The PDK used here is IHP SG13G2 with a modified .lib file: the timing, capacitance and power values were changed, while the .lef, .gds and wire RC files are unchanged. All results below are for the modified .lib, and differ from what the original PDK gives.

--- config.mk ---
export PLATFORM = ihp-sg13g2
export DESIGN_NAME = alu_nbit_seq
export DESIGN_NICKNAME = d
export VERILOG_FILES = /design/src/rtl/alu_pkg.sv /design/src/rtl/alu_core.sv /design/src/rtl/alu_nbit_seq.sv
export SDC_FILE = /design/constraint.sdc
export NUM_CORES = 1
export LEC_CHECK = 0
export BUFFER_PORTS_ARGS = -buffer_cell sg13g2_buf_4
export CORE_MARGIN = 17
export CORE_UTILIZATION = 39
export CTS_CLUSTER_DIAMETER = 150
export CTS_CLUSTER_SIZE = 6
export DETAILED_ROUTE_END_ITERATION = 10
export GPL_TIMING_DRIVEN = 0
export LIB_FILES = /design/modified/sg13g2_stdcell_typ_1p20V_25C.lib
export PLACE_DENSITY = 0.64
export SLEW_MARGIN = 20
export SYNTH_ARGS = -nofsm -noshare
export SYNTH_HDL_FRONTEND = slang
export SYNTH_SLANG_ARGS = --single-unit
--- constraint.sdc ---
create_clock -name clk -period 1.9 [get_ports clk]
set_input_delay 0.095 -clock clk [delete_from_list [all_inputs] [get_ports clk]]
set_output_delay 0.095 -clock clk [all_outputs]
set_load 0.05 [all_outputs]
--- src/rtl/alu_pkg.sv ---
// alu_pkg: shared operation codes, FSM states and sizing helper for the N-bit ALU
package alu_pkg;
    localparam logic [4:0] ALU_AND = 5'b00000;
    localparam logic [4:0] ALU_OR  = 5'b00001;
    localparam logic [4:0] ALU_ADD = 5'b00010;
    localparam logic [4:0] ALU_SUB = 5'b00110;
    localparam logic [4:0] ALU_SLT = 5'b00111;
    localparam logic [4:0] ALU_NOR = 5'b01100;
    localparam logic [4:0] ALU_MUL = 5'b10000;

    typedef enum logic {S_IDLE, S_MUL} state_t;

    // Bits needed for a counter that must reach the value w itself
    function automatic int cnt_width(input int w);
        return $clog2(w + 1);
    endfunction
endpackage

--- src/rtl/alu_core.sv ---
// alu_core: combinational invert/operation datapath (AND, OR, add/sub, SLT, NOR)
module alu_core #(
    parameter int WIDTH = 24
) (
    input  logic [WIDTH-1:0] a,
    input  logic [WIDTH-1:0] b,
    input  logic [3:0]       ctrl,
    output logic [WIDTH-1:0] result,
    output logic             carry,
    output logic             overflow
);
    logic [WIDTH-1:0] aa, bb;
    logic [WIDTH:0]   sum;

    // BInvert doubles as carry-in so that invert+add forms a two's complement subtract
    always_comb begin
        aa       = ctrl[3] ? ~a : a;
        bb       = ctrl[2] ? ~b : b;
        sum      = {1'b0, aa} + {1'b0, bb} + {{WIDTH{1'b0}}, ctrl[2]};
        carry    = sum[WIDTH];
        overflow = (aa[WIDTH-1] == bb[WIDTH-1]) && (sum[WIDTH-1] != aa[WIDTH-1]);
        result   = ctrl[1:0] == 2'b00 ? aa & bb :
                   ctrl[1:0] == 2'b01 ? aa | bb :
                   ctrl[1:0] == 2'b10 ? sum[WIDTH-1:0] :
                   {{(WIDTH-1){1'b0}}, sum[WIDTH-1] ^ overflow};
    end
endmodule

--- src/rtl/alu_nbit_seq.sv ---
// alu_nbit_seq: registered N-bit ALU with start/valid handshake and shift-add multiplier
module alu_nbit_seq
    import alu_pkg::*;
#(
    parameter int WIDTH  = 24,
    parameter bit MUL_EN = 1'b1
) (
    input  logic             clk,
    input  logic             reset_n,
    input  logic             start,
    input  logic [4:0]       ctrl,
    input  logic [WIDTH-1:0] a,
    input  logic [WIDTH-1:0] b,
    output logic [WIDTH-1:0] result,
    output logic [WIDTH-1:0] result_hi,
    output logic             valid,
    output logic             busy,
    output logic             zero,
    output logic             carry,
    output logic             overflow,
    output logic             illegal
);
    localparam int CW = cnt_width(WIDTH);

    state_t             state, next_state;
    logic [CW-1:0]      cnt;
    logic [WIDTH-1:0]   op_a, op_b;
    logic [4:0]         op_ctrl;
    logic               pend;
    logic [2*WIDTH-1:0] acc;
    logic [WIDTH:0]     step;
    logic               accept, is_mul, done, single_legal, is_addsub;
    logic [WIDTH-1:0]   core_res;
    logic               core_carry, core_ovf;

    alu_core #(.WIDTH(WIDTH)) u_core (
        .a        (op_a),
        .b        (op_b),
        .ctrl     (op_ctrl[3:0]),
        .result   (core_res),
        .carry    (core_carry),
        .overflow (core_ovf)
    );

    // Handshake decode; the final MUL cycle already reports not-busy so the next op can be accepted
    always_comb begin
        done         = state == S_MUL && cnt == CW'(WIDTH);
        busy         = state == S_MUL && !done;
        accept       = start && !busy;
        is_mul       = MUL_EN && ctrl == ALU_MUL;
        single_legal = op_ctrl inside {ALU_AND, ALU_OR, ALU_ADD, ALU_SUB, ALU_SLT, ALU_NOR};
        is_addsub    = op_ctrl == ALU_ADD || op_ctrl == ALU_SUB;
        step         = {1'b0, acc[2*WIDTH-1:WIDTH]} + {1'b0, op_a & {WIDTH{acc[0]}}};
        next_state   = (accept && is_mul) ? S_MUL : (done ? S_IDLE : state);
    end

    // FSM state register
    always_ff @(posedge clk or negedge reset_n) begin
        if (!reset_n) state <= S_IDLE;
        else          state <= next_state;
    end

    // Operand capture and one shift-add iteration per busy cycle (multiplier lives in acc low half)
    always_ff @(posedge clk or negedge reset_n) begin
        if (!reset_n) begin
            op_a    <= '0;
            op_b    <= '0;
            op_ctrl <= '0;
            pend    <= 1'b0;
            acc     <= '0;
            cnt     <= '0;
        end else begin
            pend <= accept && !is_mul;
            if (accept) begin
                op_a    <= a;
                op_b    <= b;
                op_ctrl <= ctrl;
            end
            if (accept && is_mul) begin
                acc <= {{WIDTH{1'b0}}, b};
                cnt <= '0;
            end else if (busy) begin
                acc <= {step, acc[WIDTH-1:1]};
                cnt <= cnt + CW'(1);
            end
        end
    end

    // Result and flag registers, written one cycle after a single-cycle accept or when MUL completes
    always_ff @(posedge clk or negedge reset_n) begin
        if (!reset_n) begin
            result    <= '0;
            result_hi <= '0;
            valid     <= 1'b0;
            zero      <= 1'b0;
            carry     <= 1'b0;
            overflow  <= 1'b0;
            illegal   <= 1'b0;
        end else if (pend) begin
            result    <= single_legal ? core_res : '0;
            result_hi <= '0;
            valid     <= 1'b1;
            zero      <= single_legal && core_res == '0;
            carry     <= is_addsub && core_carry;
            overflow  <= (is_addsub || op_ctrl == ALU_SLT) && core_ovf;
            illegal   <= !single_legal;
        end else if (done) begin
            result    <= acc[WIDTH-1:0];
            result_hi <= acc[2*WIDTH-1:WIDTH];
            valid     <= 1'b1;
            zero      <= acc == '0;
            carry     <= 1'b0;
            overflow  <= 1'b0;
            illegal   <= 1'b0;
        end else begin
            valid     <= 1'b0;
        end
    end
endmodule
--- ihp-sg13g2_excerpts/config.mk ---
# Some lines of ihp-sg13g2/config.mk
# A value set with ?= is a default, which the design's own settings replace.
export DONT_USE_CELLS += \
sg13g2_lgcp_1 \
sg13g2_sighold \
sg13g2_slgcp_1 \
sg13g2_dfrbp_2
export IO_PLACER_V ?= Metal2
export IO_PLACER_H ?= Metal3
export MIN_ROUTING_LAYER    ?= Metal2
export MAX_ROUTING_LAYER    ?= Metal5
--- ihp-sg13g2_excerpts/tech.lef ---
# Some lines of ihp-sg13g2/lef/sg13g2_tech.lef
LAYER Metal1
  TYPE ROUTING ;
  DIRECTION HORIZONTAL ;
  PITCH 0.42 ;
  WIDTH 0.16 ;
END Metal1
LAYER Metal2
  TYPE ROUTING ;
  DIRECTION VERTICAL ;
  PITCH 0.48 ;
  WIDTH 0.20 ;
END Metal2
LAYER Metal3
  TYPE ROUTING ;
  DIRECTION HORIZONTAL ;
  PITCH 0.42 ;
  WIDTH 0.20 ;
END Metal3
LAYER Metal4
  TYPE ROUTING ;
  DIRECTION VERTICAL ;
  PITCH 0.48 ;
  WIDTH 0.20 ;
END Metal4
LAYER Metal5
  TYPE ROUTING ;
  DIRECTION HORIZONTAL ;
  PITCH 0.42 ;
  WIDTH 0.20 ;
END Metal5
# Some lines of ihp-sg13g2/lef/sg13g2_stdcell.lef
SITE CoreSite
  CLASS CORE ;
  SIZE 0.48 BY 3.78 ;
END CoreSite
--- ihp-sg13g2_excerpts/setRC.tcl ---
# Some lines of ihp-sg13g2/setRC.tcl
# kohm/um and pF/um, for estimates until the routed wires are extracted.
set_layer_rc -layer Metal2 -resistance 2.53519E-03 -capacitance 1.69121E-04
set_layer_rc -layer Metal3 -resistance 1.54329E-03 -capacitance 1.82832E-04
set_layer_rc -layer Metal4 -resistance 6.31424E-04 -capacitance 1.66454E-04
set_layer_rc -layer Metal5 -resistance 6.84051E-04 -capacitance 8.57431E-05
set_wire_rc -signal -resistance 2.07259E-03 -capacitance 1.73072E-04
set_wire_rc -clock -resistance 2.48603E-03 -capacitance 1.44812E-04
--- ihp-sg13g2_excerpts/modified/cells.lib ---
/* modified .lib: these are not the original PDK's values */
/* Excerpt of the modified library that the flow read. It holds, for a selection of cell families,
   the type with the most instances after synthesis of run 1. Some cells of the worst setup path
   after synthesis of run 1 are included. Delay tables are given for some arcs of that path, cut to
   the rows and columns near its slews and loads. Where several tables fit an arc's edges, the
   slowest sets its delay; tables that set no delay on this path are left out. The other tables are
   samples, cut to their first index points. Other cells, attributes and tables are omitted. */
/* /design/modified/sg13g2_stdcell_typ_1p20V_25C.lib (modified) */
library (sg13g2_stdcell_typ_1p20V_25C) {
  delay_model : table_lookup;
  capacitive_load_unit (1,pf);
  leakage_power_unit : "1pW";
  time_unit : "1ns";
  voltage_unit : "1V";
  nom_voltage : 1.2;
  power_lut_template (POWER_7x7ds1) {
    variable_1 : input_transition_time;
    variable_2 : total_output_net_capacitance;
  }
  lu_table_template (TIMING_DELAY_7x7ds1) {
    variable_1 : input_net_transition;
    variable_2 : total_output_net_capacitance;
  }
  power_lut_template (passive_POWER_7x1ds1) {
    variable_1 : input_transition_time;
  }
  cell (sg13g2_a21oi_1) {
    area : 9.072;
    cell_leakage_power : 66.3967;
    pin (Y) {
      direction : "output";
      function : "!((A1*A2)+B1)";
    }
    pin (A1) {
      direction : "input";
      capacitance : 0.00316462;
    }
    pin (A2) {
      direction : "input";
      capacitance : 0.00320196;
    }
    pin (B1) {
      direction : "input";
      capacitance : 0.0030222;
    }
  }
  cell (sg13g2_a22oi_1) {
    area : 10.8486;
    pin (Y) {
      direction : "output";
      function : "!((A1*A2)+(B1*B2))";
      timing () {
        related_pin : "A2";
        timing_sense : negative_unate;
        timing_type : combinational;
        when : "(A1 * B1)";
        cell_rise (TIMING_DELAY_7x7ds1) {
          index_1 ("0.0966, 0.174");
          index_2 ("0.001, 0.0234");
          values ( \
            "0.0585198, 0.144609", \
            "0.0705574, 0.162757" \
          );
        }
      }
    }
    pin (A1) {
      direction : "input";
      capacitance : 0.00325879;
    }
    pin (A2) {
      direction : "input";
      capacitance : 0.00325047;
    }
    pin (B1) {
      direction : "input";
      capacitance : 0.00318976;
    }
    pin (B2) {
      direction : "input";
      capacitance : 0.00316616;
    }
  }
  cell (sg13g2_and2_1) {
    area : 9.072;
    cell_leakage_power : 112.84;
    pin (X) {
      direction : "output";
      function : "(A*B)";
      timing () {
        related_pin : "A";
        timing_sense : positive_unate;
        timing_type : combinational;
        cell_rise (TIMING_DELAY_7x7ds1) {
          index_1 ("0.0186, 0.0966, 0.174");
          index_2 ("0.001, 0.0234, 0.039");
          values ( \
            "0.0351377, 0.0715935, 0.0947561", \
            "0.0521982, 0.0891699, 0.112292", \
            "0.0633938, 0.100803, 0.124045" \
          );
        }
      }
    }
    pin (A) {
      direction : "input";
      capacitance : 0.00361044;
    }
    pin (B) {
      direction : "input";
      capacitance : 0.00360129;
    }
  }
  cell (sg13g2_buf_1) {
    area : 7.2576;
    cell_leakage_power : 75.0156;
    pin (X) {
      direction : "output";
      function : "A";
    }
    pin (A) {
      direction : "input";
      capacitance : 0.00244446;
    }
  }
  cell (sg13g2_buf_2) {
    area : 9.072;
    pin (X) {
      direction : "output";
      function : "A";
      timing () {
        related_pin : "A";
        timing_sense : positive_unate;
        timing_type : combinational;
        cell_fall (TIMING_DELAY_7x7ds1) {
          index_1 ("0.0186, 0.0966");
          index_2 ("0.001, 0.0468");
          values ( \
            "0.0366286, 0.0735408", \
            "0.0583972, 0.0960894" \
          );
        }
      }
    }
    pin (A) {
      direction : "input";
      capacitance : 0.0028288;
    }
  }
  cell (sg13g2_dfrbpq_1) {
    area : 48.9888;
    cell_leakage_power : 275.679;
    pin (Q) {
      direction : "output";
      function : "IQ";
      timing () {
        related_pin : "CLK";
        timing_sense : non_unate;
        timing_type : rising_edge;
        cell_rise (TIMING_DELAY_7x7ds1) {
          index_1 ("0.0186, 0.0966");
          index_2 ("0.001, 0.0234");
          values ( \
            "0.0890978, 0.126287", \
            "0.110513, 0.14803" \
          );
        }
      }
    }
    pin (CLK) {
      direction : "input";
      capacitance : 0.00265889;
      internal_power () {
        rise_power (passive_POWER_7x1ds1) {
          index_1 ("0.0186, 0.0966");
          values ( \
            "0.0079537, 0.00767556" \
          );
        }
      }
    }
    pin (D) {
      direction : "input";
      capacitance : 0.00136284;
    }
    pin (RESET_B) {
      direction : "input";
      capacitance : 0.00488319;
    }
    ff (IQ,IQN) {
      clear : "RESET_B'";
      clocked_on : "CLK";
      next_state : "D";
    }
  }
  cell (sg13g2_inv_1) {
    area : 5.4432;
    cell_leakage_power : 30.2415;
    pin (Y) {
      direction : "output";
      function : "!(A)";
      timing () {
        related_pin : "A";
        timing_sense : negative_unate;
        timing_type : combinational;
        cell_rise (TIMING_DELAY_7x7ds1) {
          index_1 ("0.0186, 0.0966");
          index_2 ("0.001, 0.0234, 0.039");
          values ( \
            "0.0156292, 0.0645216, 0.0973841", \
            "0.0302734, 0.096808, 0.13098" \
          );
        }
      }
    }
    pin (A) {
      direction : "input";
      capacitance : 0.0030395;
    }
  }
  cell (sg13g2_mux2_1) {
    area : 18.144;
    cell_leakage_power : 194.608;
    pin (X) {
      direction : "output";
      function : "(!S*A0)+(S*A1)";
      timing () {
        related_pin : "S";
        timing_sense : positive_unate;
        timing_type : combinational;
        when : "(!A0 * A1)";
        cell_fall (TIMING_DELAY_7x7ds1) {
          index_1 ("0.0186, 0.0966");
          index_2 ("0.001, 0.0234, 0.039");
          values ( \
            "0.0952433, 0.153211, 0.184964", \
            "0.122074, 0.180242, 0.212321" \
          );
        }
      }
    }
    pin (A0) {
      direction : "input";
      capacitance : 0.00394838;
    }
    pin (A1) {
      direction : "input";
      capacitance : 0.00409615;
    }
    pin (S) {
      direction : "input";
      capacitance : 0.00717144;
    }
  }
  cell (sg13g2_nand2_1) {
    area : 7.2576;
    cell_leakage_power : 45.4975;
    pin (Y) {
      direction : "output";
      function : "!(A*B)";
      internal_power () {
        related_pin : "B";
        rise_power (POWER_7x7ds1) {
          index_1 ("0.0186, 0.0966");
          index_2 ("0.001, 0.0234");
          values ( \
            "0.0013427, 0.00144426", \
            "0.0012377, 0.00135056" \
          );
        }
      }
    }
    pin (A) {
      direction : "input";
      capacitance : 0.0034054;
    }
    pin (B) {
      direction : "input";
      capacitance : 0.00351418;
    }
  }
  cell (sg13g2_nand2_2) {
    area : 10.8864;
    pin (Y) {
      direction : "output";
      function : "!(A*B)";
      timing () {
        related_pin : "B";
        timing_sense : negative_unate;
        timing_type : combinational;
        cell_fall (TIMING_DELAY_7x7ds1) {
          index_1 ("0.0186, 0.0966, 0.174");
          index_2 ("0.001, 0.0468, 0.078");
          values ( \
            "0.031192, 0.123862, 0.1857", \
            "0.0533406, 0.158242, 0.220746", \
            "0.0657755, 0.187584, 0.252919" \
          );
        }
      }
    }
    pin (A) {
      direction : "input";
      capacitance : 0.00659811;
    }
    pin (B) {
      direction : "input";
      capacitance : 0.00674149;
    }
  }
  cell (sg13g2_nor2_1) {
    area : 7.2576;
    cell_leakage_power : 49.7541;
    pin (Y) {
      direction : "output";
      function : "!(A+B)";
      timing () {
        related_pin : "A";
        timing_sense : negative_unate;
        timing_type : combinational;
        cell_rise (TIMING_DELAY_7x7ds1) {
          index_1 ("0.0186, 0.0966");
          index_2 ("0.001, 0.0234");
          values ( \
            "0.0247493, 0.102021", \
            "0.0387103, 0.120384" \
          );
        }
      }
    }
    pin (A) {
      direction : "input";
      capacitance : 0.00294946;
    }
    pin (B) {
      direction : "input";
      capacitance : 0.00283149;
    }
  }
  cell (sg13g2_o21ai_1) {
    area : 9.072;
    cell_leakage_power : 84.8488;
    pin (Y) {
      direction : "output";
      function : "!((A1+A2)*B1)";
      timing () {
        related_pin : "A2";
        timing_sense : negative_unate;
        timing_type : combinational;
        cell_rise (TIMING_DELAY_7x7ds1) {
          index_1 ("0.0186, 0.0966, 0.174");
          index_2 ("0.001, 0.0234");
          values ( \
            "0.0292419, 0.108182", \
            "0.0439487, 0.125996", \
            "0.054271, 0.143398" \
          );
        }
      }
      internal_power () {
        related_pin : "B1";
        rise_power (POWER_7x7ds1) {
          index_1 ("0.0186, 0.0966");
          index_2 ("0.001, 0.0234");
          values ( \
            "0.00136365, 0.00177718", \
            "0.00124016, 0.00158713" \
          );
        }
      }
    }
    pin (A1) {
      direction : "input";
      capacitance : 0.00350641;
    }
    pin (A2) {
      direction : "input";
      capacitance : 0.00347422;
    }
    pin (B1) {
      direction : "input";
      capacitance : 0.00333802;
    }
  }
  cell (sg13g2_or2_1) {
    area : 9.072;
    cell_leakage_power : 73.5328;
    pin (X) {
      direction : "output";
      function : "(A+B)";
      timing () {
        related_pin : "B";
        timing_sense : positive_unate;
        timing_type : combinational;
        cell_fall (TIMING_DELAY_7x7ds1) {
          index_1 ("0.0186, 0.0966, 0.174");
          index_2 ("0.001, 0.0234");
          values ( \
            "0.0799952, 0.140239", \
            "0.109719, 0.170768", \
            "0.1308, 0.193258" \
          );
        }
      }
    }
    pin (A) {
      direction : "input";
      capacitance : 0.00251812;
    }
    pin (B) {
      direction : "input";
      capacitance : 0.00234306;
    }
  }
  cell (sg13g2_xnor2_1) {
    area : 14.5152;
    cell_leakage_power : 105.174;
    pin (Y) {
      direction : "output";
      function : "!(A^B)";
      timing () {
        related_pin : "A";
        timing_sense : non_unate;
        timing_type : combinational;
        cell_rise (TIMING_DELAY_7x7ds1) {
          index_1 ("0.0186, 0.0966");
          index_2 ("0.001, 0.0234");
          values ( \
            "0.041341, 0.141675", \
            "0.0622727, 0.166123" \
          );
        }
      }
    }
    pin (A) {
      direction : "input";
      capacitance : 0.0053407;
    }
    pin (B) {
      direction : "input";
      capacitance : 0.00483389;
    }
  }
}
# results with the modified .lib
-- The excerpt's cells in the synthesized netlist of run 1
- instances and area (cell ; count ; total area (um2)):
    o21ai_1 ; 237 ; 2150.1
    nand2_1 ; 210 ; 1524.1
    dfrbpq_1 ; 161 ; 7887.2
    buf_1 ; 155 ; 1124.9
    nor2_1 ; 108 ; 783.8
    a21oi_1 ; 106 ; 961.6
    inv_1 ; 88 ; 479.0
    a22oi_1 ; 86 ; 933.0
    xnor2_1 ; 81 ; 1175.7
    and2_1 ; 35 ; 317.5
    mux2_1 ; 31 ; 562.5
    buf_2 ; 16 ; 145.2
    or2_1 ; 15 ; 136.1
    nand2_2 ; 3 ; 32.7
    other types (27) ; 384 ; 4891.6
    all cells ; 1716 ; 23104.9

-- Slew, load and delay along the worst setup path after synthesis of run 1
Ideal clock, no wire load.
- path kind: flip-flop to flip-flop
- launch clock arrival: 0.0000 ns
- arc by arc (cell ; arc ; edge in and out ; input transition (ns) ; fanout ; output load (pF) ; arc delay (ns)):
    dfrbpq_1 ; CLK -> Q ; rise -> rise ; 0.0000 ; 1 ; 0.0094 ; 0.0979
    buf_8 ; A -> X ; rise -> rise ; 0.0282 ; 9 ; 0.0350 ; 0.0443
    nand2_2 ; B -> Y ; rise -> fall ; 0.0187 ; 3 ; 0.0103 ; 0.0500
    or2_1 ; B -> X ; fall -> fall ; 0.0398 ; 1 ; 0.0025 ; 0.0922
    or4_1 ; B -> X ; fall -> fall ; 0.0251 ; 1 ; 0.0034 ; 0.1792
    nand4_1 ; A -> Y ; fall -> rise ; 0.0402 ; 2 ; 0.0060 ; 0.0462
    a221oi_1 ; A2 -> Y ; rise -> fall ; 0.0526 ; 1 ; 0.0028 ; 0.0498
    buf_2 ; A -> X ; fall -> fall ; 0.0463 ; 5 ; 0.0174 ; 0.0576
    o21ai_1 ; A1 -> Y ; fall -> rise ; 0.0241 ; 3 ; 0.0116 ; 0.0715
    a21o_2 ; A2 -> X ; rise -> rise ; 0.0745 ; 1 ; 0.0037 ; 0.0762
    nand4_1 ; D -> Y ; rise -> fall ; 0.0182 ; 3 ; 0.0098 ; 0.1418
    a22oi_1 ; A2 -> Y ; fall -> rise ; 0.1356 ; 1 ; 0.0027 ; 0.0712
    or3_1 ; A -> X ; rise -> rise ; 0.0418 ; 1 ; 0.0042 ; 0.0803
    buf_4 ; A -> X ; rise -> rise ; 0.0280 ; 9 ; 0.0319 ; 0.0607
    a21oi_1 ; B1 -> Y ; rise -> fall ; 0.0292 ; 1 ; 0.0025 ; 0.0185
    or4_1 ; C -> X ; fall -> fall ; 0.0245 ; 2 ; 0.0102 ; 0.1894
    mux2_1 ; S -> X ; fall -> fall ; 0.0605 ; 1 ; 0.0033 ; 0.1156
    o21ai_1 ; A2 -> Y ; fall -> rise ; 0.0324 ; 1 ; 0.0014 ; 0.0331
- data arrival time: 1.4753 ns
- data required time: 1.8327 ns
- setup slack: 0.3574 ns

# results with the modified .lib
==> results.yml, run 1 <==
yosys:
  synth_comb_area_leader: "simple AND/OR/NAND/NOR gates"
  synth.distinct_cells: 41
  synth_seq_area_share_pct: 34.14
  syn_area_per_cell_um2: 13.47
  synth-simple-area-share_pct: 21.94
  synthMuxAreaShare_pct: 3.102
  synth_top_flop_cell: "dfrbpq_1"
  synth_compound_area_share_pct: 21.88
  yosys.area_share.xor_xnor_pct: 8.355
  syn_inst: 1716
  ys_seq_elements: 161
  syn-num-nets: 1772
  syn_area_um2: 23110
  yosysWarnings: 1
detailed_routing:
  drc: 0
  wl_mm: 68.50
  routed-wl-metal4_mm: 4.264
  drt_iter0_markers: 1079
  wl_metal3_mm: 32.35
  postRouteAntennaNets: 0
  metal2_length_mm: 31.65
  dr_total_vias: 14060
  first_pass_iters: 5
  wl_per_cell_um: 32.62
  via_per_inst: 6.694
worst_setup_path:
  start_kind: "register"
  cp.required_ns: 2.04
  crit_start: "op_ctrl[3]"
  r2r-start: "op_ctrl[3]"
  critPathKind: "register to register"
  critPathArrivalTime_ns: 2.04
  worstSetupEndpointType: "register"
  crit_fanout: 8
min_path:
  hold_start: "ctrl[3]"
  hp-class: "input pin to register"
final_layout:
  area_delta_synth_final_pct: 23.59
  postLayoutCoreUtil_pct: 49.38
  layout_commonest_cell: "buf_1"
  final_area_um2: 28560
  final_cell_mix: "buf_1 (291), o21ai_1 (237), nand2_1 (203)"
  fin_nets: 2157
  post_route_cells_drive_above_1_share_pct: 13.57
  antenna_cells: 0
sta:
  tightest_slew_ns: 0.2900
  rsz0062_at_grt: "yes"
  setup_viol: 0
  drv_fanout: 1
  finalMaxSlewViolations: 0
  hold_violations: 0
  fin_crit_sh_pct: 99.62
  setup_slack_ns: 0.007147
  layout_min_cycle_time_ns: 1.893
  fin_skew_ns: 0.02672
  relSlewSlack_pct: 88.43
  max_freq_mhz: 528.3
grt:
  gr-usage-metal4_pct: 0.4639
  grt_first_pass_wirelength_mm: 100.6
  grt_max_degree: 17
  grt_usage_pct: 11.46
  grt_busiest_layer: "Metal2"
  antenna_found_initial: 0
  grt_overflow: 0
  grt_pass1_vias: 13520
  globalRoutemetal2Util_pct: 26.51
  grt_use_metal3_pct: 19.49
placement:
  dpl.hpwl_mm: 54.70
  routabilityCongestion: 0.5120
  port_buffers: 109
  dpl_cell_area_um2: 25740
  dp_worst_setup_slack_ns: -0.6845
power_and_ir_drop:
  vdd_drop_max_mv: 13.93
  p_leak_nw: 915.6
  powerDensity_nw_per_um2: 710.7
clocking:
  root_buffer: "buf_8"
  path_clk_slew_ns: 0.02
  htreeDepth: 5
  clkLatencyLatePin_ns: 0.23
  cts_sinks: 161
  tritoncts: "done"
  cts_buffers: 49
  max-clock-path-buffers: 3
floorplanning:
  ios: 110
  start_util_pct: 39.95
  die_w_um: 277.4
  die-area_um2: 76960
  die_h_um: 277.4
  core_um2: 57840
  rows: 63
  nWellTaps: 0
run_status:
  violations: "max-fanout violations"
  outcome: "complete, but fails checks"
flow_run:
  drv_cap: 0
[stage by stage]
stage | hold WS [ns] | std cells | power, mW | TNS (ns)
after floorplan | 0.1503 | 1716 | 11.99 | 0
after global placement | 0.1637 | 1825 | 14.48 | -0.1695
after detailed placement | 0.1646 | 1969 | 15.09 | -5.271
after CTS | 0.00007921 | 2073 | 19.71 | -0.003211
after global routing | 0.005018 | 2100 | 21.37 | -0.04127
final | 0.01647 | 2100 | 20.30 | 0
[state kept, by name, summed over array words and instances (netlist names)]
| name | count |
|---|---|
| op_a | 24 |
| state | 1 |
| overflow | 1 |
| cnt | 5 |
| illegal | 1 |
| result | 24 |
| valid | 1 |
| result_hi | 24 |
| op_ctrl | 5 |
| pend | 1 |
| carry | 1 |
| op_b | 24 |
| zero | 1 |
| acc | 48 |
[critical path, cell delays in order, from the launching register on]
cell	delay, ns
dfrbpq_2	0.11
buf_16	0.04
buf_16	0.04
buf_8	0.05
buf_4	0.06
buf_8	0.05
buf_2	0.05
buf_4	0.08
xnor2_1	0.10
nand2_2	0.07
nand4_1	0.10
a221oi_1	0.11
buf_2	0.08
mux2_1	0.14
a22oi_1	0.06
buf_2	0.06
nand4_1	0.12
nor4_2	0.09
nand4_1	0.16
nor3_2	0.05
nand4_1	0.15
a22oi_1	0.06
[final timing paths]
| check | to | slack [ns] | cells past startpoint |
|---|---|---|---|
| max in group asynchronous | acc[5] | 1.29 | 6 |
| min in group asynchronous | result_hi[15] | 0.11 | 2 |
| max | zero | 0.007 | 21 |
| max reg2reg | zero | 0.007 | 21 |
| min | op_ctrl[3] | 0.02 | 3 |
| min reg2reg | result[16] | 0.17 | 2 |
[timing repair]
action | 4_1_cts | 5_1_grt
pin swaps | 9 | 27
hold buffers | 44 | 1
resized for setup | 36 | 38
endpoints found under the setup margin | 27 | 15
endpoints found under the hold margin | 51 | 1
setup buffers | 10 | 26
[cell type report]
cell class	instances	area, um2
Fill cell	3412	29280
Multi-Input combinational cell	1265	12850
Sequential cell	161	7891
Timing Repair Buffer	334	3823
Buffer	202	1992
Clock buffer	50	1513
Inverter	88	488.1
[synthesized netlist by cell type, types with 2 or more instances]
library cell / count / share of area [%]
o21ai_1: 237 / 9.3
nand2_1: 210 / 6.6
dfrbpq_1: 161 / 34
buf_1: 155 / 4.9
nor2_1: 108 / 3.4
a21oi_1: 106 / 4.2
inv_1: 88 / 2.1
a22oi_1: 86 / 4.0
xnor2_1: 81 / 5.1
nand3_1: 66 / 2.6
xor2_1: 52 / 3.3
a21o_1: 35 / 1.9
and2_1: 35 / 1.4
a221oi_1: 33 / 2.1
mux2_1: 31 / 2.4
nor3_1: 26 / 1.0
nand4_1: 25 / 1.2
nand2b_1: 24 / 0.94
nor4_1: 23 / 1.1
nor2b_1: 20 / 0.79
buf_8: 17 / 1.7
buf_2: 16 / 0.63
or2_1: 15 / 0.59
buf_4: 10 / 0.63
and3_1: 9 / 0.49
nand3b_1: 8 / 0.44
or3_1: 8 / 0.44
or4_1: 4 / 0.25
a21o_2: 3 / 0.19
a21oi_2: 3 / 0.19
and4_1: 3 / 0.19
buf_16: 3 / 0.59
mux4_1: 3 / 0.49
nand2_2: 3 / 0.14
mux2_2: 2 / 0.17
nor4_2: 2 / 0.19
[kinds of logic after synthesis]
logic type                after synthesis
and+or+nand+nor                       593
AOI/OAI and AO/OA                     503
buffers and inverters                 290
DFF                                   161
xor gates and xnor gates              133
muxes                                  36
[layer usage]
layer | vias up | share of wire [%]
Metal5 | - | 0.34
Metal4 | 23 | 6.2
Metal3 | 627 | 47
Metal2 | 6604 | 46
Metal1 | 6804 | -
[where the power goes]
| part | internal (mW) | switching, mW | total [mW] |
|---|---|---|---|
| registers | 4.30 | 0.357 | 4.65 |
| logic | 4.55 | 6.81 | 11.4 |
| clock network | 3.00 | 1.28 | 4.29 |
| total | 11.8 | 8.45 | 20.3 |
Note: power is estimated with default switching activity, not from simulation.
==> run 2: changes to the inputs <==
--- a/config.mk
+++ b/config.mk
@@ -17,4 +17,5 @@
 export SLEW_MARGIN = 20
 export SYNTH_ARGS = -nofsm -noshare
 export SYNTH_HDL_FRONTEND = slang
+export SYNTH_HIERARCHICAL = 1
 export SYNTH_SLANG_ARGS = --single-unit
# results with the modified .lib
==> run 2 against run 1 <==
Net effect:
- the run ends with max-fanout violations, negative setup slack unresolved
- synthesized cell count is 0.23% lower
- register-to-register slack got worse by 0.03 ns
- worst hold slack worse by 0.0020 ns
- utilization rose by 0.18 points
- highest routed layer unchanged
==> results.yml, run 2 <==
sta:
  finalMaxSlewViolations: 0
  setup_slack_ns: -0.02544
  drv_fanout: 1
  setup_viol: 1
  layout_min_cycle_time_ns: 1.925
  max_freq_mhz: 519.4
  hold_violations: 0
  fin_skew_ns: 0.01457
  fin_crit_sh_pct: 101.3
  relSlewSlack_pct: 88.92
  tightest_slew_ns: 0.2779
  rsz0062_at_grt: "yes"
floorplanning:
  die_w_um: 279.6
  die_h_um: 279.6
  ios: 110
  die-area_um2: 78170
  start_util_pct: 39.64
  rows: 64
  nWellTaps: 0
  core_um2: 59340
yosys:
  synth_top_area_share_pct: 33.54
  syn_area_per_cell_um2: 13.74
  synth_common_cells: "o21ai_1 (221), dfrbpq_1 (161), a21oi_1 (156)"
  synth_area_leaders: "dfrbpq_1 (34%), o21ai_1 (8.5%), a21oi_1 (6.0%), xnor2_1 (5.4%), nand2_1 (4.6%)"
  syn-num-nets: 1768
  synth.distinct_cells: 39
  yosys.area.top_type: "dfrbpq_1"
  syn_area_um2: 23520
  syn_inst: 1712
  yosysWarnings: 4
  synth_seq_area_share_pct: 33.54
  synth_top_flop_cell: "dfrbpq_1"
  synth_most_common_cell: "o21ai_1"
  ys_seq_elements: 161
worst_setup_path:
  crit_slowest_cell: "xor2_1"
  cp.required_ns: 2.04
  rrSetupSlack_ns: -0.03
  start_kind: "register"
  crit_fanout: 6
  cp_common_cell: "buf_1"
  critPathKind: "register to register"
  slowest_delay_ns: 0.14
  critPathArrivalTime_ns: 2.07
  reg2reg_to: "zero"
  r2r-start: "op_a[11]"
  worstSetupEndpointType: "register"
  worst-r2r-cell-count: 33
power_and_ir_drop:
  p_leak_nw: 938.7
  powerDensity_nw_per_um2: 833.1
  vdd_drop_max_mv: 16.95
clocking:
  path_clk_slew_ns: 0.01
  max-clock-path-buffers: 3
  cts_sinks: 161
  clkLatencyLatePin_ns: 0.22
  tritoncts: "done"
  cts_buffers: 49
  htreeDepth: 5
  root_buffer: "buf_8"
min_path:
  hp-class: "input pin to register"
  hold_start: "b[20]"
  min_to: "acc[20]"
  hold_depth: 3
detailed_routing:
  dr_total_vias: 14510
  drc: 0
  postRouteAntennaNets: 0
  wl_per_cell_um: 31.74
  drt_iter0_markers: 1130
  first_pass_iters: 5
  via_per_inst: 6.726
  wl_mm: 68.47
run_status:
  outcome: "complete, but fails checks"
  violations: "max-fanout violations, negative setup slack"
final_layout:
  top_register: "acc"
  final_cell_mix: "buf_1 (342), o21ai_1 (221), dfrbpq_1 (158)"
  antenna_cells: 0
  area_delta_synth_final_pct: 25.02
  largest_reg_flops: 48
  layout_commonest_cell: "buf_1"
  final_area_um2: 29410
  post_route_cells_drive_above_1_share_pct: 12.10
  fin_nets: 2214
grt:
  grt_overflow: 0
  antenna_found_initial: 0
  grt_first_pass_wirelength_mm: 100.7
  grt_pass1_vias: 13800
  grt_usage_pct: 11.22
  grt_max_degree: 17
placement:
  port_buffers: 109
  dp_worst_setup_slack_ns: -0.8743
  routabilityCongestion: 0.5202
  dpl.hpwl_mm: 54.33
  dpl_cell_area_um2: 26170
flow_run:
  drv_cap: 0
[run 2: cell count changes after synthesis, moves of 10 or more]
| cell | before | now |
|---|---|---|
| a21oi_1 | 106 | 156 |
| buf_1 | 155 | 126 |
| a21o_1 | 35 | 45 |
| mux2_1 | 31 | 54 |
| o21ai_1 | 237 | 221 |
| a221oi_1 | 33 | 21 |
| nand2_1 | 210 | 148 |
| nand3_1 | 66 | 93 |
[run 2: area by class of cell]
cell class | count | area [um2]
Fill cell | 3502 | 29930
Sequential cell | 161 | 7893
Clock buffer | 50 | 1513
Multi-Input combinational cell | 1289 | 13470
Buffer | 168 | 1742
Timing Repair Buffer | 397 | 4277
Inverter | 92 | 513.5
[run 2: through the flow]
step / cells / util (%) / hold slack (ns) / total power, mW / setup TNS (ns)
final: 2157 / 49.56 / 0.01447 / 24.50 / -0.02544
after global routing: 2157 / 49.56 / 0.003562 / 25.94 / -0.2703
after CTS: 2080 / 48.15 / 0.00003950 / 23.24 / -0.01615
after detailed placement: 1968 / 44.10 / 0.1555 / 18.49 / -5.159
after global placement: 1821 / 42.31 / 0.1558 / 17.64 / -0.1563
after floorplan: 1712 / - / 0.1467 / 14.66 / 0
[run 2: logic make-up after synthesis]
logic type | count (synthesis) | synth area share [%]
AO/OA/AOI/OAI | 529 | 22.31
multiplexers | 62 | 5.308
XOR/XNOR | 148 | 9.134
AND/OR/NAND/NOR | 550 | 20.26
flip-flops | 161 | 33.54
buffers and inverters | 262 | 9.450
[run 2: critical path, delay by kind of cell (launching register included)]
kind / cells / cell delay [ns]
AO/OA/AOI/OAI: 4 / 0.27
AND/OR/NAND/NOR: 4 / 0.29
buffers and inverters: 24 / 1.01
flip-flops: 1 / 0.13
XOR/XNOR: 1 / 0.14
[run 2: timing repair]
action,CTS,global route
cloned,0,0
gates resized for setup,25,29
hold buffers,36,6
pin swaps,19,39
endpoints found under the setup margin,18,3
setup buffers,26,73
endpoints found under the hold margin,48,6
[run 2: routing by layer]
metal   vias up  GRT usage (%)  routed length (um)
Metal1     6981              -                   -
Metal4       24          1.192                5743
Metal2     6760          26.59               32380
Metal3      743          17.78               29810
Metal5        -         0.2570                 539
[run 2: report_power, final]
part / total [mW] / internal (mW) / switching, mW
sequential: 5.13 / 4.45 / 0.680
clock: 4.20 / 3.00 / 1.21
combinational: 15.2 / 6.47 / 8.70
total: 24.5 / 13.9 / 10.6
[run 2: worst max-delay path by stage]
stage / from / cells after the start / slack (ns) / endpoint
2_1_floorplan: op_ctrl[2] / 19 / 0.32 / zero
3_3_place_gp: op_ctrl[2] / 19 / -0.16 / zero
3_5_place_dp: op_ctrl[2] / 24 / -0.87 / zero
4_1_cts: op_ctrl[2] / 28 / -0.009 / result[23]
5_1_grt: op_a[11] / 33 / -0.20 / zero
6_report: op_a[11] / 33 / -0.03 / zero
